--- src/rtl/snake_pkg.sv ---
// Shared types for the snake body slice: directions, FSM states and
// default coordinate widths.
package snake_pkg;

  localparam int COORD_W_D = 5;
  localparam int SEG_W_D   = 2 * COORD_W_D;

  typedef enum logic [1:0] {
    DIR_UP    = 2'd0,
    DIR_RIGHT = 2'd1,
    DIR_DOWN  = 2'd2,
    DIR_LEFT  = 2'd3
  } dir_e;

  typedef enum logic [1:0] {
    S_IDLE = 2'd0,
    S_RUN  = 2'd1,
    S_DEAD = 2'd2
  } state_e;

  // up<->down and left<->right differ only in bit 1
  function automatic dir_e opposite(dir_e d);
    return dir_e'(d ^ 2'b10);
  endfunction

endpackage

--- src/rtl/snake_body_if.sv ---
// Control/status bundle between the game controller and snake_body.
// master drives the controls, slave is the snake body.
interface snake_body_if
  import snake_pkg::*;
#(
  parameter int MAX_LEN = 16,
  parameter int COORD_W = COORD_W_D
);
  localparam int SEG_W = 2 * COORD_W;
  localparam int LEN_W = $clog2(MAX_LEN + 1);

  logic                     start;
  logic                     tick;
  logic [1:0]               dir_req;
  logic                     grow;
  logic                     stop;
  logic [MAX_LEN*SEG_W-1:0] snake;
  logic [LEN_W-1:0]         len;
  logic                     alive;
  logic                     moved;

  modport master (
    output start, tick, dir_req, grow, stop,
    input  snake, len, alive, moved
  );

  modport slave (
    input  start, tick, dir_req, grow, stop,
    output snake, len, alive, moved
  );
endinterface

--- src/rtl/snake_next_head.sv ---
// Combinational next-head step with field-edge handling.
// SNAKE_WRAP_EN defined: wrap at edges; undefined: flag leaving the field.
module snake_next_head
  import snake_pkg::*;
#(
  parameter int COORD_W = COORD_W_D,
  parameter int FIELD_W = 30,
  parameter int FIELD_H = 24
) (
  input  logic [2*COORD_W-1:0] i_head,
  input  dir_e                 i_dir,
  output logic [2*COORD_W-1:0] o_head,
  output logic                 o_out
);
  localparam logic [COORD_W-1:0] XMAX = COORD_W'(FIELD_W - 1);
  localparam logic [COORD_W-1:0] YMAX = COORD_W'(FIELD_H - 1);

  logic [COORD_W-1:0] w_x;
  logic [COORD_W-1:0] w_y;
  logic [COORD_W-1:0] w_nx;
  logic [COORD_W-1:0] w_ny;
  logic               w_edge;

  assign w_x = i_head[COORD_W-1:0];
  assign w_y = i_head[2*COORD_W-1:COORD_W];

  always_comb begin
    w_nx   = w_x;
    w_ny   = w_y;
    w_edge = 1'b0;
    unique case (i_dir)
      DIR_UP: begin
        w_edge = (w_y == '0);
        w_ny   = w_edge ? YMAX : w_y - 1'b1;
      end
      DIR_RIGHT: begin
        w_edge = (w_x == XMAX);
        w_nx   = w_edge ? '0 : w_x + 1'b1;
      end
      DIR_DOWN: begin
        w_edge = (w_y == YMAX);
        w_ny   = w_edge ? '0 : w_y + 1'b1;
      end
      DIR_LEFT: begin
        w_edge = (w_x == '0);
        w_nx   = w_edge ? XMAX : w_x - 1'b1;
      end
    endcase
  end

  assign o_head = {w_ny, w_nx};

`ifdef SNAKE_WRAP_EN
  assign o_out = 1'b0;
`else
  assign o_out = w_edge;
`endif

endmodule

--- src/rtl/snake_body.sv ---
// Snake body shift register with IDLE/RUN/DEAD control FSM.
// Edge behaviour selected by SNAKE_WRAP_EN (see snake_next_head).
module snake_body
  import snake_pkg::*;
#(
  parameter int MAX_LEN  = 16,
  parameter int COORD_W  = COORD_W_D,
  parameter int FIELD_W  = 30,
  parameter int FIELD_H  = 24,
  parameter int INIT_LEN = 3,
  parameter int INIT_X   = 8,
  parameter int INIT_Y   = 8
) (
  input logic         clk,
  input logic         rst_n,
  snake_body_if.slave bus
);
  localparam int SEG_W = 2 * COORD_W;
  localparam int LEN_W = $clog2(MAX_LEN + 1);
  localparam int IDX_W = $clog2(MAX_LEN);
  localparam int SNK_W = MAX_LEN * SEG_W;

  function automatic logic [SNK_W-1:0] init_body();
    logic [SNK_W-1:0] b;
    int kk;
    b = '0;
    for (int k = 0; k < MAX_LEN; k++) begin
      kk = (k < INIT_LEN) ? k : INIT_LEN - 1;
      b[k*SEG_W +: SEG_W] = {COORD_W'(INIT_Y), COORD_W'(INIT_X - kk)};
    end
    return b;
  endfunction

  localparam logic [SNK_W-1:0] INIT_BODY = init_body();

  state_e           r_state;
  logic [SNK_W-1:0] r_snake;
  logic [LEN_W-1:0] r_len;
  dir_e             r_dir;
  logic             r_grow;
  logic             r_alive;
  logic             r_moved;

  dir_e             w_req;
  dir_e             w_dir;
  logic [SEG_W-1:0] w_head;
  logic             w_out;
  logic             w_grow;
  logic [LEN_W-1:0] w_len;
  logic [IDX_W-1:0] w_tidx;
  logic [SEG_W-1:0] w_sh [MAX_LEN];
  logic [SEG_W-1:0] w_tail;
  logic [SNK_W-1:0] w_next;

  assign w_req  = dir_e'(bus.dir_req);
  assign w_dir  = (w_req == opposite(r_dir)) ? r_dir : w_req;
  assign w_grow = r_grow | bus.grow;
  assign w_len  = (w_grow && r_len != LEN_W'(MAX_LEN)) ?
                  r_len + 1'b1 : r_len;
  assign w_tidx = IDX_W'(w_len - 1'b1);

  snake_next_head #(
    .COORD_W (COORD_W),
    .FIELD_W (FIELD_W),
    .FIELD_H (FIELD_H)
  ) u_next (
    .i_head (r_snake[SEG_W-1:0]),
    .i_dir  (w_dir),
    .o_head (w_head),
    .o_out  (w_out)
  );

  // Shift tailward, then copy the new tail into every unused slot
  always_comb begin
    w_sh[0] = w_head;
    for (int i = 1; i < MAX_LEN; i++)
      w_sh[i] = r_snake[(i-1)*SEG_W +: SEG_W];
    w_tail = w_sh[w_tidx];
    w_next = '0;
    for (int i = 0; i < MAX_LEN; i++)
      w_next[i*SEG_W +: SEG_W] = (LEN_W'(i) < w_len) ? w_sh[i] : w_tail;
  end

  always_ff @(posedge clk or negedge rst_n) begin
    if (!rst_n) begin
      r_state <= S_IDLE;
      r_snake <= '0;
      r_len   <= '0;
      r_dir   <= DIR_RIGHT;
      r_grow  <= 1'b0;
      r_alive <= 1'b0;
      r_moved <= 1'b0;
    end else begin
      r_moved <= 1'b0;
      if (bus.start) begin
        r_state <= S_RUN;
        r_snake <= INIT_BODY;
        r_len   <= LEN_W'(INIT_LEN);
        r_dir   <= DIR_RIGHT;
        r_grow  <= 1'b0;
        r_alive <= 1'b1;
      end else begin
        if (bus.grow)
          r_grow <= 1'b1;
        unique case (r_state)
          S_RUN: begin
            if (bus.stop || (bus.tick && w_out)) begin
              r_state <= S_DEAD;
              r_alive <= 1'b0;
            end else if (bus.tick) begin
              r_snake <= w_next;
              r_len   <= w_len;
              r_dir   <= w_dir;
              r_grow  <= 1'b0;
              r_moved <= 1'b1;
            end
          end
          S_IDLE, S_DEAD: ;
          default: r_state <= S_IDLE;
        endcase
      end
    end
  end

  assign bus.snake = r_snake;
  assign bus.len   = r_len;
  assign bus.alive = r_alive;
  assign bus.moved = r_moved;

endmodule

--- src/flat_wrapper.sv ---
// flat-port wrapper written by rule: the top's interface ports become plain ports
module snake_body_flat import snake_pkg::*;
#(
  parameter int MAX_LEN  = 16,
  parameter int COORD_W  = COORD_W_D,
  parameter int FIELD_W  = 30,
  parameter int FIELD_H  = 24,
  parameter int INIT_LEN = 3,
  parameter int INIT_X   = 8,
  parameter int INIT_Y   = 8
)
  (clk, rst_n, bus_start, bus_tick, bus_dir_req, bus_grow, bus_stop, bus_snake, bus_len, bus_alive, bus_moved);
  snake_body_if #(.MAX_LEN(MAX_LEN), .COORD_W(COORD_W)) bus_i ();
  input logic clk;
  input logic rst_n;
  input wire logic [$bits(bus_i.start)-1:0] bus_start;
  input wire logic [$bits(bus_i.tick)-1:0] bus_tick;
  input wire logic [$bits(bus_i.dir_req)-1:0] bus_dir_req;
  input wire logic [$bits(bus_i.grow)-1:0] bus_grow;
  input wire logic [$bits(bus_i.stop)-1:0] bus_stop;
  output wire logic [$bits(bus_i.snake)-1:0] bus_snake;
  output wire logic [$bits(bus_i.len)-1:0] bus_len;
  output wire logic [$bits(bus_i.alive)-1:0] bus_alive;
  output wire logic [$bits(bus_i.moved)-1:0] bus_moved;
  assign bus_i.start = bus_start;
  assign bus_i.tick = bus_tick;
  assign bus_i.dir_req = bus_dir_req;
  assign bus_i.grow = bus_grow;
  assign bus_i.stop = bus_stop;
  assign bus_snake = bus_i.snake;
  assign bus_len = bus_i.len;
  assign bus_alive = bus_i.alive;
  assign bus_moved = bus_i.moved;
  snake_body #(.MAX_LEN(MAX_LEN), .COORD_W(COORD_W), .FIELD_W(FIELD_W), .FIELD_H(FIELD_H), .INIT_LEN(INIT_LEN), .INIT_X(INIT_X), .INIT_Y(INIT_Y)) u_core (.clk(clk), .rst_n(rst_n), .bus(bus_i));
endmodule
--- config.mk ---
export PLATFORM = ihp-sg13g2
export DESIGN_NAME = snake_body_flat
export DESIGN_NICKNAME = d
export VERILOG_FILES = /design/src/rtl/snake_pkg.sv /design/src/rtl/snake_body_if.sv /design/src/rtl/snake_next_head.sv /design/src/rtl/snake_body.sv /design/src/flat_wrapper.sv
export SDC_FILE = /design/constraint.sdc
export NUM_CORES = 1
export LEC_CHECK = 0
export ABC_AREA = 1
export BUFFER_PORTS_ARGS = -buffer_cell sg13g2_buf_4
export CAP_MARGIN = 20
export CORE_ASPECT_RATIO = 0.5
export CORE_MARGIN = 24
export CORE_UTILIZATION = 25
export DETAILED_ROUTE_END_ITERATION = 8
export GPL_TIMING_DRIVEN = 1
export PLACE_DENSITY_LB_ADDON = 0.05
export SYNTH_ARGS = -nofsm -noshare
export SYNTH_HDL_FRONTEND = slang
export SYNTH_SLANG_ARGS = --single-unit
export TNS_END_PERCENT = 50
--- constraint.sdc ---
create_clock -name clk -period 1.6 [get_ports clk]
set_input_delay 0.24 -clock clk [delete_from_list [all_inputs] [get_ports clk]]
set_output_delay 0.24 -clock clk [all_outputs]
set_load 0.01 [all_outputs]
Word-level counts from Yosys, hierarchy flattened
Cells that the tools add are included.

Bits in registers: 172. Latch bits: 0. Bits in writable memories: 0. Bits in read-only memories: 0. Output and inout port bits: 167. Memories kept: 0.

$add $sub $neg: 6. Multiply operators: 0. Divide/modulo/power cells: 0. Order comparisons: 17. Equality and inequality tests: 12. Shift-type cells: 0. Mux-type cells: 55. Bitwise gates (word level): 3. Reductions and logical operators: 14.

Operator list (number): 2-to-1 mux 160 bit (4); 2-to-1 mux 10 bit (18); 2-to-1 mux 5 bit (9); binary-select mux 10 bit (select 4 bit) (1); less-than comparator 4 x 5 -> 1 bit (first input constant) (8); less-than comparator 3 x 5 -> 1 bit (first input constant) (4); case mux 5 bit (2 select lines) (2); adder 5 x 1 -> 5 bit (second input constant) (3); 2-to-1 mux 2 bit (7); 2-to-1 mux 1 bit (12); == test 5 bit (second input constant) (2); logical NOT 5 bit (2); less-than comparator 1 x 5 -> 1 bit (first input constant) (2); less-than comparator 2 x 5 -> 1 bit (first input constant) (2); subtractor 5 x 1 -> 5 bit (second input constant) (2); == test 2 bit (second input constant) (3); nonzero test 2 bit (3); >= comparator 5 bit (second input constant) (1); inequality test 5 bit (second input constant) (1); inverter 4 -> 5 bit (1); == test 2 x 1 -> 1 bit (second input constant) (2); logical NOT 2 bit (2); inequality test 2 bit (second input constant) (2); case mux 1 bit (4 select lines) (1); other kinds (11) (13).

Logic depth before layout (Yosys ltp)
Gate-level depths: netlist (run 1).

Word-level depth: 13. Mapped depth: 19. Mapped depth without buffers: 17.

Modules after synthesis
From an unflattened synthesis (run 1), not the netlist that was laid out.

Cell total of the unflattened synthesis: 1634. Area, all modules: 20754.7 um^2.

Modules (own cells, without submodules): snake_body (instances 1, cells each 1551, area each 20029.1 um^2, seq. area each 8426.1 um^2); snake_next_head (instances 1, cells each 83, area each 725.6 um^2, seq. area each 0.0 um^2).

Least setup slack after synthesis (run 1)
No wires, ideal clock.

Path kind: register to register. Start: reg u_core.r_len[0], in the netlist u_core.bus.len[0]. End: reg u_core.r_snake[5], in the netlist u_core.bus.snake[5]. Arrival: 1605 ps. Required time: 1478 ps. Setup slack: -127 ps. Cell stages (with the launch flop): 17. Buffers on the path: 5. Period minus slack after synthesis: 1727 ps. Path through: dfrbpq_1 buf_16 nor2_2 nand3_1 nand3_1 buf_8 nand3_1 buf_4 nor2_2 xnor2_1 inv_4 buf_8 nand3_1 nand2_2 buf_8 o21ai_1 o21ai_1.

Longest elaborated chain between the ends: 13.

RTL lines: from (decl) (RTL line snake_body.sv:38) `logic [LEN_W-1:0] r_len;`; from (signal assigned) (RTL line snake_body.sv:98) `r_len <= LEN_W'(INIT_LEN);`; from (signal assigned) (RTL line snake_body.sv:112) `r_len <= w_len;`; parallel branches: the longest is 2 deep, another holds adder 5 x 1 -> 5 bit; 2-to-1 mux 5 bit (*) (RTL line snake_body.sv:58) `assign w_len = (w_grow && r_len != LEN_W'(MAX_LEN)) ?`; subtractor 4 x 1 -> 4 bit (RTL line snake_body.sv:60) `assign w_tidx = IDX_W'(w_len - 1'b1);`; inverter 4 -> 5 bit (implied by the code) (RTL line snake_body.sv:78) `w_tail = w_sh[w_tidx];`; binary-select mux 10 bit (select 4 bit) (RTL line snake_body.sv:78); 2-to-1 mux 10 bit (implied by the code) (2 in a row) (RTL line snake_body.sv:78); 2-to-1 mux 10 bit (*) (RTL line snake_body.sv:81) `w_next[i*SEG_W +: SEG_W] = (LEN_W'(i) < w_len) ? w_sh[i] : w_tail;`; 2-to-1 mux 160 bit (*) (RTL line snake_body.sv:110) `end else if (bus.tick) begin`; 2-to-1 mux 160 bit (*) (RTL line snake_body.sv:107) `if (bus.stop || (bus.tick && w_out)) begin`; 2-to-1 mux 160 bit (*) (RTL line snake_body.sv:105) `unique case (r_state)`; 2-to-1 mux 160 bit (*) (RTL line snake_body.sv:95) `if (bus.start) begin`; to (signal assigned) (RTL line snake_body.sv:111) `r_snake <= w_next;`; to (decl) (RTL line snake_body.sv:37) `logic [SNK_W-1:0] r_snake;`.

Every way passes the cells marked *. The select of a mux whose other input is x is not followed. A chain may end at the register's enable or synchronous reset.

Worst setup path after layout (run 1)
Start: reg u_core.r_grow. End: reg u_core.r_snake[6], in the netlist u_core.bus.snake[6].

Longest elaborated chain between the ends: 13.

RTL lines: from (decl) (RTL line snake_body.sv:40) `logic r_grow;`; from (signal assigned) (RTL line snake_body.sv:90) `r_grow <= 1'b0;`; from (signal assigned) (RTL line snake_body.sv:100) `r_grow <= 1'b0;`; from (signal assigned) (RTL line snake_body.sv:104) `r_grow <= 1'b1;`; OR 1 bit (*) (RTL line snake_body.sv:57) `assign w_grow = r_grow | bus.grow;`; logical AND 1 bit (*) (RTL line snake_body.sv:58); 2-to-1 mux 5 bit (*) (RTL line snake_body.sv:58); subtractor 4 x 1 -> 4 bit (RTL line snake_body.sv:60); inverter 4 -> 5 bit (implied by the code) (RTL line snake_body.sv:78); binary-select mux 10 bit (select 4 bit) (RTL line snake_body.sv:78); 2-to-1 mux 10 bit (implied by the code) (2 in a row) (RTL line snake_body.sv:78); 2-to-1 mux 10 bit (*) (RTL line snake_body.sv:81); 2-to-1 mux 160 bit (*) (RTL line snake_body.sv:110); 2-to-1 mux 160 bit (*) (RTL line snake_body.sv:107); 2-to-1 mux 160 bit (*) (RTL line snake_body.sv:105); 2-to-1 mux 160 bit (*) (RTL line snake_body.sv:95).

Mark *: on every way between the ends. The rest lies on a longest branch, timed or not. The select of a mux whose other input is x is not followed.

==> flow_summary.json, run 1 <==
{
  "nNetsFinal": 2031,
  "drv_fanout": 1,
  "status": "complete, but fails checks",
  "synth_seq_cells": 172,
  "synth_xor_area_frac": 0.007524,
  "finalClockSkew_ns": 0.007490,
  "wl_um": 75800,
  "start_kind": "flop",
  "synth_cell_types": 30,
  "grt_pass1_vias": 12664,
  "grtUsageTotal": 0.09090,
  "finalSetupViolCount": 168,
  "dpl.hpwl_um": 60280,
  "avgSynthCellArea_um2": 13.55,
  "die_y_um": 244.4,
  "tightestPinTransition_ns": 0.3181,
  "end_kind": "flop",
  "cts_tree": "done",
  "yosys.area_share.simple": 0.2619,
  "power_leakage_nw": 3090,
  "cts_buffer_depth": 3,
  "dieWidth_um": 440.9,
  "synth.cell_area_um2": 19290,
  "slew_violations": 0,
  "synth_largest_area_cell": "dfrbpq_1",
  "cts_buffers": 49,
  "muxShareOfSynthArea": 0.0009405,
  "port_buffers": 174,
  "area_growth_syn_to_layout_pct": 58.42,
  "violations": "fanout limit, setup timing",
  "cts_sinks": 172,
  "antenna_found_initial": 0,
  "postSynthCellCount": 1424,
  "synthFlopType": "dfrbpq_1",
  "dp_cells": 1894,
  "num_rows": 51,
  "power_density_nw_per_um2": 570.3,
  "synth_common_cells": "308 x nand2_1, 208 x o21ai_1, 172 x dfrbpq_1, 170 x nor2_1, 114 x a21oi_1",
  "fp.dieArea_um2": 107800,
  "critical_path_class": "reg -> reg",
  "critPathRequiredTime_ns": 1.77,
  "routedWlPerCell_um": 37.27,
  "synth_nets": 1432,
  "cts_htree_levels": 5,
  "maxSlewHeadroom": 0.8732,
  "fin_ws_ns": -0.3572,
  "core_um2": 75690,
  "initial_core_util": 0.2549,
  "first_iter_violations": 613,
  "yosysMostFrequentCell": "nand2_1",
  "n_antenna_cell": 0,
  "synth_compound_area_frac": 0.1912,
  "hold_viol_final": 0,
  "vias_per_cell": 5.909,
  "synth_top_area_frac": 0.4368,
  "final_layout_size_suffix_gt1_frac": 0.3555,
  "layoutNonFillerInstCount": 2034,
  "worst_ep_arrival_time_ns": 2.12,
  "hold_class": "in -> reg",
  "clk_pin_slew_worst_paths_ns": 0.03,
  "yosys-top-cells-area": "dfrbpq_1 44%, nand2_1 12%, o21ai_1 9.8%",
  "root_buffer": "buf_16",
  "critical_path.max_stage_delay_ns": 0.18,
  "insertion_delay_ns": 0.30,
  "hold_slack_ns": 0.1859,
  "min_period_over_period": 1.223,
  "seq_area_frac_synth": 0.4368,
  "irDropWorstVdd_uv": 10260,
  "route.detailed.drc": 0,
  "rsz0062_at_grt": "true",
  "cts_hold_buf": 0,
  "place_congestion": 0.4914,
  "cpMaxStageDelayCell": "dfrbpq_1",
  "first_pass_iters": 4,
  "vias": 12018,
  "grt_pass1_wl_um": 107900,
  "final.min_clock_period_ns": 1.957,
  "crit_path_frequent_cell": "buf_8",
  "fmax_mhz": 510.9,
  "critPathMaxFanout": 6,
  "cap_viol_max_count": 0,
  "grt_max_degree": 17,
  "grt_overflow_total": 0,
  "synth_comb_area_leader": "simple AND/OR/NAND/NOR gates",
  "num-fill-cells": 4814,
  "num_tap_cells": 0,
  "yosysWarnings": 1,
  "io-pin-count": 175,
  "crit_path_cell_trace": "buf_1 -> o21ai_1 -> nand2_1 -> nand2_2 -> buf_8 -> nand3_1 -> buf_8 -> nor2_2 -> xnor2_1 -> buf_8 -> buf_16 -> buf_2 -> nand3_1 -> nand2_2 -> buf_1 -> buf_2 -> nor2_1 -> o21ai_1",
  "ant_nets": 0
}
[final timing paths]
kind | startpoint | endpoint | slack, ns | depth (start not counted)
max in group asynchronous | rst_n | u_core.bus.snake[68] | 0.86 | 4
worst max register to register | u_core.r_grow | u_core.bus.snake[6] | -0.36 | 18
worst min-delay path | bus_stop | u_core.r_state[0] | 0.19 | 3
worst min register to register | u_core.bus.snake[151] | u_core.bus.snake[151] | 0.30 | 2
worst max-delay path | u_core.r_grow | u_core.bus.snake[6] | -0.36 | 18
min in group asynchronous | rst_n | u_core.bus.len[0] | 0.32 | 2
[logic make-up (layout without fill, tap and decap cells)]
kind of cell / after synthesis / after routing
xor+xnor: 10 / 10
simple gates: 642 / 642
buf+inv: 208 / 818
flops: 172 / 172
compound gates: 391 / 391
mux: 1 / 1
[critical path, delay by kind of cell (launching register included)]
kind / cells / cell delay (ns)
buf+inv: 8 / 0.71
simple gates: 7 / 0.55
flops: 1 / 0.18
xor+xnor: 1 / 0.14
compound gates: 2 / 0.22
[state kept, by name, indices dropped and copies added (netlist names)]
signal / cells
u_core.bus.snake: 160
u_core.bus.len: 5
u_core.r_dir: 2
u_core.r_state: 2
u_core.bus.alive: 1
u_core.bus.moved: 1
u_core.r_grow: 1
[layout make-up]
type,count,area [um2],share of cell area
Clock inverter,12,65.32,0.002137
Sequential cell,172,8432,0.2759
Multi-Input combinational cell,1044,9821,0.3213
Inverter,101,667.7,0.02184
Clock buffer,50,2230,0.07296
Timing Repair Buffer,655,9350,0.3059
[power by group]
part | switching (mW) | internal [mW]
Clock | 1.85 | 4.47
Sequential | 0.259 | 6.11
Combinational | 2.49 | 2.25
Total | 4.60 | 12.8
[repair_timing]
action	CTS	global route
resized for setup	203	85
pin swaps	98	92
setup endpoints to repair	169	171
setup buffers	72	18
[cells in the final DEF (no fill, tap or decap)]
| cell | netlist | routed |
|---|---|---|
| buf_16 | 2 | 84 |
| nor2_1 | 170 | 112 |
| inv_4 | 3 | 3 |
| inv_2 | 6 | 10 |
| nor2b_1 | 9 | 7 |
| buf_1 | 40 | 251 |
| nor2b_2 | 0 | 2 |
| a21o_1 | 2 | 2 |
| inv_16 | 0 | 2 |
| dfrbpq_2 | 0 | 3 |
| and2_1 | 3 | 3 |
| nand2_2 | 19 | 115 |
| nand3b_1 | 9 | 9 |
| buf_4 | 19 | 212 |
| xnor2_1 | 8 | 8 |
| o21ai_1 | 208 | 208 |
| nand3_1 | 88 | 88 |
| nor3_2 | 0 | 3 |
| xor2_1 | 2 | 2 |
| inv_1 | 92 | 96 |
| nor2_2 | 10 | 68 |
| nand2_1 | 308 | 212 |
| a22oi_1 | 63 | 63 |
| a21oi_1 | 114 | 54 |
| mux2_1 | 1 | 1 |
| nand2b_1 | 15 | 15 |
| nor3_1 | 5 | 2 |
| a21oi_2 | 1 | 61 |
| buf_8 | 21 | 99 |
| dfrbpq_1 | 172 | 169 |
| inv_8 | 0 | 2 |
| buf_2 | 24 | 59 |
| a221oi_1 | 3 | 3 |
| nand4_1 | 6 | 6 |
[metal layers]
metal   routed length (um)  part of all wire  vias to the layer above  global-route usage
Metal1                   -                 -                     6106                   -
Metal2               36910              0.49                     5682              0.2024
Metal3               37540              0.50                      228              0.1634
Metal4                1339             0.018                        2            0.001711
Metal5                  13           0.00017                        -                   0
[metrics by stage]
stage	util	instance area (um2)	total power [mW]	TNS (ns)	worst slack (ns)
floorplan	-	19790	8.295	-6.153	-0.09341
global placement	0.3387	25640	10.46	-88.53	-0.6273
detailed placement	0.3387	25640	10.46	-90.01	-0.6392
CTS	0.3966	30020	17.27	-31.39	-0.2371
global route	0.4038	30570	18.10	-67.68	-0.4856
finish	0.4038	30570	17.43	-45.67	-0.3572
(Power assumes the default switching activity.)
==> run 2: changes to the inputs <==
- PLACE_DENSITY_LB_ADDON: 0.05 -> 0.2
==> run 2 against run 1 <==
Effect of this change:
- the run still ends with fanout limit, setup timing unresolved
- sequential share of layout area increased by 0.58 points
- die area unchanged
- global-route usage decreased by 0.62 points
- register-to-register slack improved by 0.08 ns
- final area decreased by 2.0%
- power decreased by 0.16%
- critical path depth increased by 1
- worst hold slack got worse by 0.035 ns
- utilization decreased by 0.83 points
- maximum frequency increased by 4.5%
- setup slack improved by 0.085 ns
- clock-buffer cell count decreased by 1
- critical path type unchanged
- highest routed layer unchanged
==> flow_summary.json, run 2 (synthesis results as in run 1) <==
{
  "violations": "fanout limit, setup timing",
  "slew_violations": 0,
  "num_tap_cells": 0,
  "cpMaxStageDelayCell": "dfrbpq_2",
  "crit_path_cell_trace": "inv_2 -> nor2_2 -> nand3_1 -> buf_1 -> nand2_2 -> nand2_2 -> nand2_2 -> nand3_1 -> nand2_2 -> buf_8 -> buf_1 -> buf_8 -> nand3_1 -> nand3_1 -> nand2_2 -> buf_2 -> buf_4 -> nor2_2 -> o21ai_1",
  "power_density_nw_per_um2": 581.3,
  "critical_path_class": "reg -> reg",
  "maxSlewHeadroom": 0.8945,
  "n_antenna_cell": 0,
  "busiest_layer": "Metal2",
  "grt_overflow_total": 0,
  "cts_tree": "done",
  "grt_pass1_vias": 12431,
  "insertion_delay_ns": 0.31,
  "final.min_clock_period_ns": 1.873,
  "worst_ep_arrival_time_ns": 2.05,
  "wl_metal2_um": 36110,
  "critPathMaxFanout": 5,
  "core_um2": 75690,
  "irDropWorstVdd_uv": 24490,
  "root_buffer": "buf_16",
  "cts_htree_levels": 5,
  "antenna_found_initial": 0,
  "fmax_mhz": 534.0,
  "cts_buffer_depth": 3,
  "finalSetupViolCount": 169,
  "route.detailed.drc": 0,
  "grt_util_metal4": 0.0009946,
  "cts_buffers": 49,
  "crit_path_frequent_cell": "nand2_2",
  "final_cell_mix": "252 x buf_1, 228 x nand2_1, 217 x buf_4",
  "start_kind": "flop",
  "drv_fanout": 1,
  "port_buffers": 174,
  "seqCellArea_um2": 8433,
  "hold_viol_final": 0,
  "num_rows": 51,
  "status": "complete, but fails checks",
  "dpl.hpwl_um": 57330,
  "area_growth_syn_to_layout_pct": 55.17,
  "first_iter_violations": 708,
  "end_kind": "flop",
  "ant_nets": 0,
  "largest_reg_flops": 160,
  "power_leakage_nw": 3115,
  "place_congestion": 0.4811,
  "initial_core_util": 0.2549,
  "die_y_um": 244.4,
  "vias_per_cell": 5.934,
  "num-fill-cells": 4821,
  "min_period_over_period": 1.170,
  "io-pin-count": 175,
  "critPathRequiredTime_ns": 1.78,
  "multi_input_area_um2": 9549,
  "grt_pass1_wl_um": 102100,
  "nNetsFinal": 2036,
  "grtUsagemetal3": 0.1457,
  "wl_um": 71350,
  "cts_hold_buf": 0,
  "use_metal2": 0.1975,
  "post-route-util": 0.3955,
  "grt_max_degree": 17,
  "rsz0062_at_grt": "true",
  "fp.dieArea_um2": 107800,
  "hold_class": "in -> reg",
  "fin_tns_setup_ns": -33.34,
  "fin_ws_ns": -0.2726,
  "metal3_wirelength_um": 33520,
  "cap_viol_max_count": 0,
  "cts_sinks": 172,
  "post-place-ws_ns": -0.4330,
  "tightestPinTransition_ns": 0.2645,
  "first_pass_iters": 5,
  "grtUsageTotal": 0.08468,
  "vias": 12094,
  "final_layout_size_suffix_gt1_frac": 0.3297,
  "dieWidth_um": 440.9,
  "finalClockSkew_ns": 0.01437,
  "routedWlPerCell_um": 35.01,
  "wl_metal4_um": 1693,
  "final_common_cell": "buf_1",
  "critical_path.max_stage_delay_ns": 0.18,
  "clk_pin_slew_worst_paths_ns": 0.02
}
==> run 2: critical path: cells and delay by family (launching register included) <==
kind / cells / cell delay [ns]
flip-flops: 1 / 0.18
AND/OR/NAND/NOR: 11 / 0.89
AO/OA/AOI/OAI: 1 / 0.07
buffers and inverters: 7 / 0.61
==> run 2: final cells by class <==
cell class | count | area share
Sequential cell | 172 | 0.2817
Timing Repair Buffer | 660 | 0.3013
Multi-Input combinational cell | 1044 | 0.3190
Clock inverter | 12 | 0.002182
Inverter | 101 | 0.02170
Clock buffer | 49 | 0.07424
==> run 2: worst paths after layout <==
path | startpoint | endpoint | slack [ns] | depth (start not counted)
worst min-delay path | bus_start | u_core.r_state[1] | 0.15 | 2
worst max-delay path | u_core.bus.len[4] | u_core.bus.snake[70] | -0.27 | 19
min in group asynchronous | rst_n | u_core.bus.snake[121] | 0.29 | 2
worst min register to register | u_core.bus.snake[152] | u_core.bus.snake[152] | 0.30 | 2
max in group asynchronous | rst_n | u_core.bus.snake[74] | 0.83 | 3
worst max register to register | u_core.bus.len[4] | u_core.bus.snake[70] | -0.27 | 19
==> run 2: routing by layer <==
metal	vias up	part of all wire
Metal3	255	0.47
Metal1	6117	-
Metal4	2	0.024
Metal5	-	0.00045
Metal2	5720	0.51
==> run 2: through the flow <==
stage	area [um2]	hold WS, ns	power, mW	instances
floorplan	19790	0.2803	8.295	1424
global placement	25440	0.2893	10.32	1895
detailed placement	25440	0.2944	10.32	1895
CTS	29070	0.1046	17.05	2012
global route	29940	0.1273	18.01	2038
finish	29940	0.1509	17.40	2038
==> run 2: report_power, final <==
part | total [mW] | switching [mW] | internal (mW)
combinational | 4.74 | 2.40 | 2.34
clock | 6.26 | 1.80 | 4.46
sequential | 6.40 | 0.293 | 6.11
==> run 2: timing repair <==
action / CTS / global route
endpoints found under the setup margin: 169 / 169
gates resized for setup: 139 / 103
setup buffers: 63 / 34
pin swaps: 59 / 83
endpoints found under the hold margin: 0 / 0
==> run 3: changes to the inputs <==
- ABC_AREA: 1 -> default
- CORE_UTILIZATION: 25 -> 54
==> run 3 against run 2 <==
Effect of this change:
- the flow still finishes with violations (fanout limit, setup timing)
- sequential share of layout area fell by 1.4 points
- wire length rose by 13%
- sequential power fell by 3%
- clock power barely moved
- register-to-register slack got worse by 0.23 ns
- clock skew fell by 0.0066 ns
- clock-buffer cell count did not move
- critical path type unchanged
- critical endpoint is now u_core.bus.snake[62]
==> flow_summary.json, run 3 <==
{
  "synthFlopType": "dfrbpq_1",
  "r2r-start": "u_core.bus.len[1]",
  "wl_um": 80820,
  "irDropWorstVdd_uv": 7834,
  "placed_area_um2": 27560,
  "status": "complete, but fails checks",
  "critical_path_class": "reg -> reg",
  "crit_path_cell_trace": "nor2_1 -> a221oi_1 -> buf_2 -> buf_1 -> buf_8 -> o21ai_1 -> a21o_1 -> a221oi_1 -> buf_2 -> a21oi_2 -> buf_8 -> buf_1 -> a221oi_1",
  "clk_pin_slew_worst_paths_ns": 0.02,
  "end_kind": "flop",
  "synth_largest_area_cell": "dfrbpq_1",
  "yosysMostFrequentCell": "nor3_1",
  "cts_htree_levels": 5,
  "core_um2": 38210,
  "clockPowerShare": 0.408,
  "die_y_um": 188.6,
  "yosys-top-cells-area": "dfrbpq_1 39%, nor3_1 7.7%, nor4_1 5.9%",
  "final_cell_mix": "354 x buf_1, 212 x buf_4, 167 x dfrbpq_1",
  "final.min_clock_period_ns": 2.100,
  "dpl.hpwl_um": 57760,
  "dp_cells": 1970,
  "power_leakage_nw": 762.2,
  "final_layout_size_suffix_gt1_frac": 0.2914,
  "finalClockSkew_ns": 0.007810,
  "post-place-ws_ns": -0.5391,
  "critical_path_depth": 13,
  "fin_tns_setup_ns": -60.64,
  "cts_sinks": 172,
  "maxSlewHeadroom": 0.8711,
  "nNetsFinal": 2091,
  "drv_fanout": 1,
  "min_period_over_period": 1.313,
  "area_growth_syn_to_layout_pct": 47.68,
  "synth.cell_area_um2": 21340,
  "yosysWarnings": 1,
  "power_density_nw_per_um2": 489.5,
  "crit_start": "u_core.bus.len[1]",
  "seq_power_share": 0.403,
  "avgSynthCellArea_um2": 14.71,
  "crit_family": "compound AO/OA/AOI/OAI gates",
  "grt_pass1_vias": 14844,
  "start_kind": "flop",
  "vias": 15964,
  "hold_class": "in -> async",
  "port_buffers": 174,
  "n_antenna_cell": 0,
  "fmax_mhz": 476.2,
  "num_rows": 36,
  "synth_common_cells": "180 x nor3_1, 172 x dfrbpq_1, 123 x o21ai_1, 120 x nor2_1, 116 x nor4_1",
  "place_congestion": 0.5708,
  "cts_buffers": 49,
  "synth_nets": 1459,
  "fin_ws_ns": -0.5002,
  "cap_viol_max_count": 0,
  "critPathRequiredTime_ns": 1.73,
  "layoutNonFillerInstCount": 2093,
  "grt_pass1_wl_um": 115100,
  "cpMaxStageDelayCell": "a221oi_1",
  "reg2reg_to": "u_core.bus.snake[62]",
  "root_buffer": "buf_16",
  "routedWlPerCell_um": 38.61,
  "critical_path_buf_inv_count": 6,
  "seq_area_frac_synth": 0.3948,
  "grt_max_degree": 17,
  "p_switching_mw": 3.614,
  "first_pass_iters": 5,
  "vias_per_cell": 7.627,
  "combPwrFrac": 0.190,
  "crit_path_frequent_cell": "a221oi_1",
  "route.detailed.drc": 0,
  "io-pin-count": 175,
  "p_int_mw": 11.81,
  "first_iter_violations": 2217,
  "grt_overflow_total": 0,
  "num_tap_cells": 0,
  "num-fill-cells": 1259,
  "stdcell_area_um2": 31520,
  "ant_nets": 0,
  "slew_violations": 0,
  "worst_ep_arrival_time_ns": 2.23,
  "violations": "fanout limit, setup timing",
  "synth_seq_cells": 172,
  "synth_top_area_frac": 0.3948,
  "initial_core_util": 0.5585,
  "grtUsageTotal": 0.1599,
  "insertion_delay_ns": 0.30,
  "critPathMaxFanout": 6,
  "finalSetupViolCount": 162,
  "post-route-util": 0.8248,
  "dieWidth_um": 329.1,
  "hold_viol_final": 0,
  "seqCellArea_um2": 8435,
  "multi_input_area_um2": 11790,
  "fp.dieArea_um2": 62070,
  "reg2reg_slack_ns": -0.50,
  "setup.worst_path.end": "u_core.bus.snake[62]",
  "rsz0062_at_grt": "true",
  "synth_cell_types": 37,
  "cts_buffer_depth": 3,
  "switching_share": 0.2342,
  "cts_hold_buf": 0,
  "rr_worst_depth": 13,
  "postSynthCellCount": 1451,
  "largest_reg_flops": 160,
  "tightestPinTransition_ns": 0.3231,
  "final_common_cell": "buf_1",
  "antenna_found_initial": 0,
  "cts_tree": "done",
  "critical_path.max_stage_delay_ns": 0.25
}
[run 3: layout make-up]
cell class	count	area share
clock buffers	49	0.07052
clock inverters	12	0.002073
inverters	20	0.003512
repair buffers	769	0.2823
flip-flops and latches	172	0.2676
multi-input cells	1071	0.3740
[run 3: metal layers]
metal | track usage | routed length, um
Metal5 | 0.008676 | 2360
Metal4 | 0.01712 | 10810
Metal3 | 0.2546 | 33910
Metal2 | 0.3712 | 33740
[run 3: power by group through the flow]
stage,Clock [mW],Combinational [mW],Sequential [mW]
3_3_place_gp,0,2.36,6.23
2_1_floorplan,0,1.24,6.18
6_report,6.29,2.93,6.21
3_5_place_dp,0,2.43,6.23
4_1_cts,6.22,2.69,6.20
5_1_grt,6.47,3.06,6.22
[run 3: worst min-delay path by stage]
stage / from / to / slack [ns] / depth (start not counted)
6_report: rst_n / u_core.r_dir[1] / 0.17 / 1
5_1_grt: rst_n / u_core.r_dir[1] / 0.14 / 1
2_1_floorplan: u_core.r_state[0] / u_core.r_state[0] / 0.29 / 2
3_3_place_gp: u_core.bus.snake[155] / u_core.bus.snake[155] / 0.30 / 2
3_5_place_dp: u_core.bus.snake[155] / u_core.bus.snake[155] / 0.30 / 2
4_1_cts: rst_n / u_core.r_dir[1] / 0.14 / 1
[run 3: cells by family (layout without fill, tap and decap cells)]
group,Yosys count,count (layout),share of synthesized area
compound gates,343,343,0.1755
flops,172,172,0.3948
simple gates,685,685,0.2999
mux,34,34,0.02899
xor+xnor,9,9,0.006122
buf+inv,208,850,0.09463
[run 3: per-stage QoR]
step / hold WS (ns) / power [mW]
detailed placement: 0.2983 / 8.663
floorplan: 0.2901 / 7.422
finish: 0.1708 / 15.43
global route: 0.1414 / 15.75
CTS: 0.1406 / 15.11
global placement: 0.2975 / 8.589
[run 3: what timing repair did]
action | 4_1_cts | 5_1_grt
pin swaps | 112 | 50
resized for setup | 124 | 49
cloned | 0 | 0
setup buffers | 47 | 19
setup endpoints to repair | 168 | 167
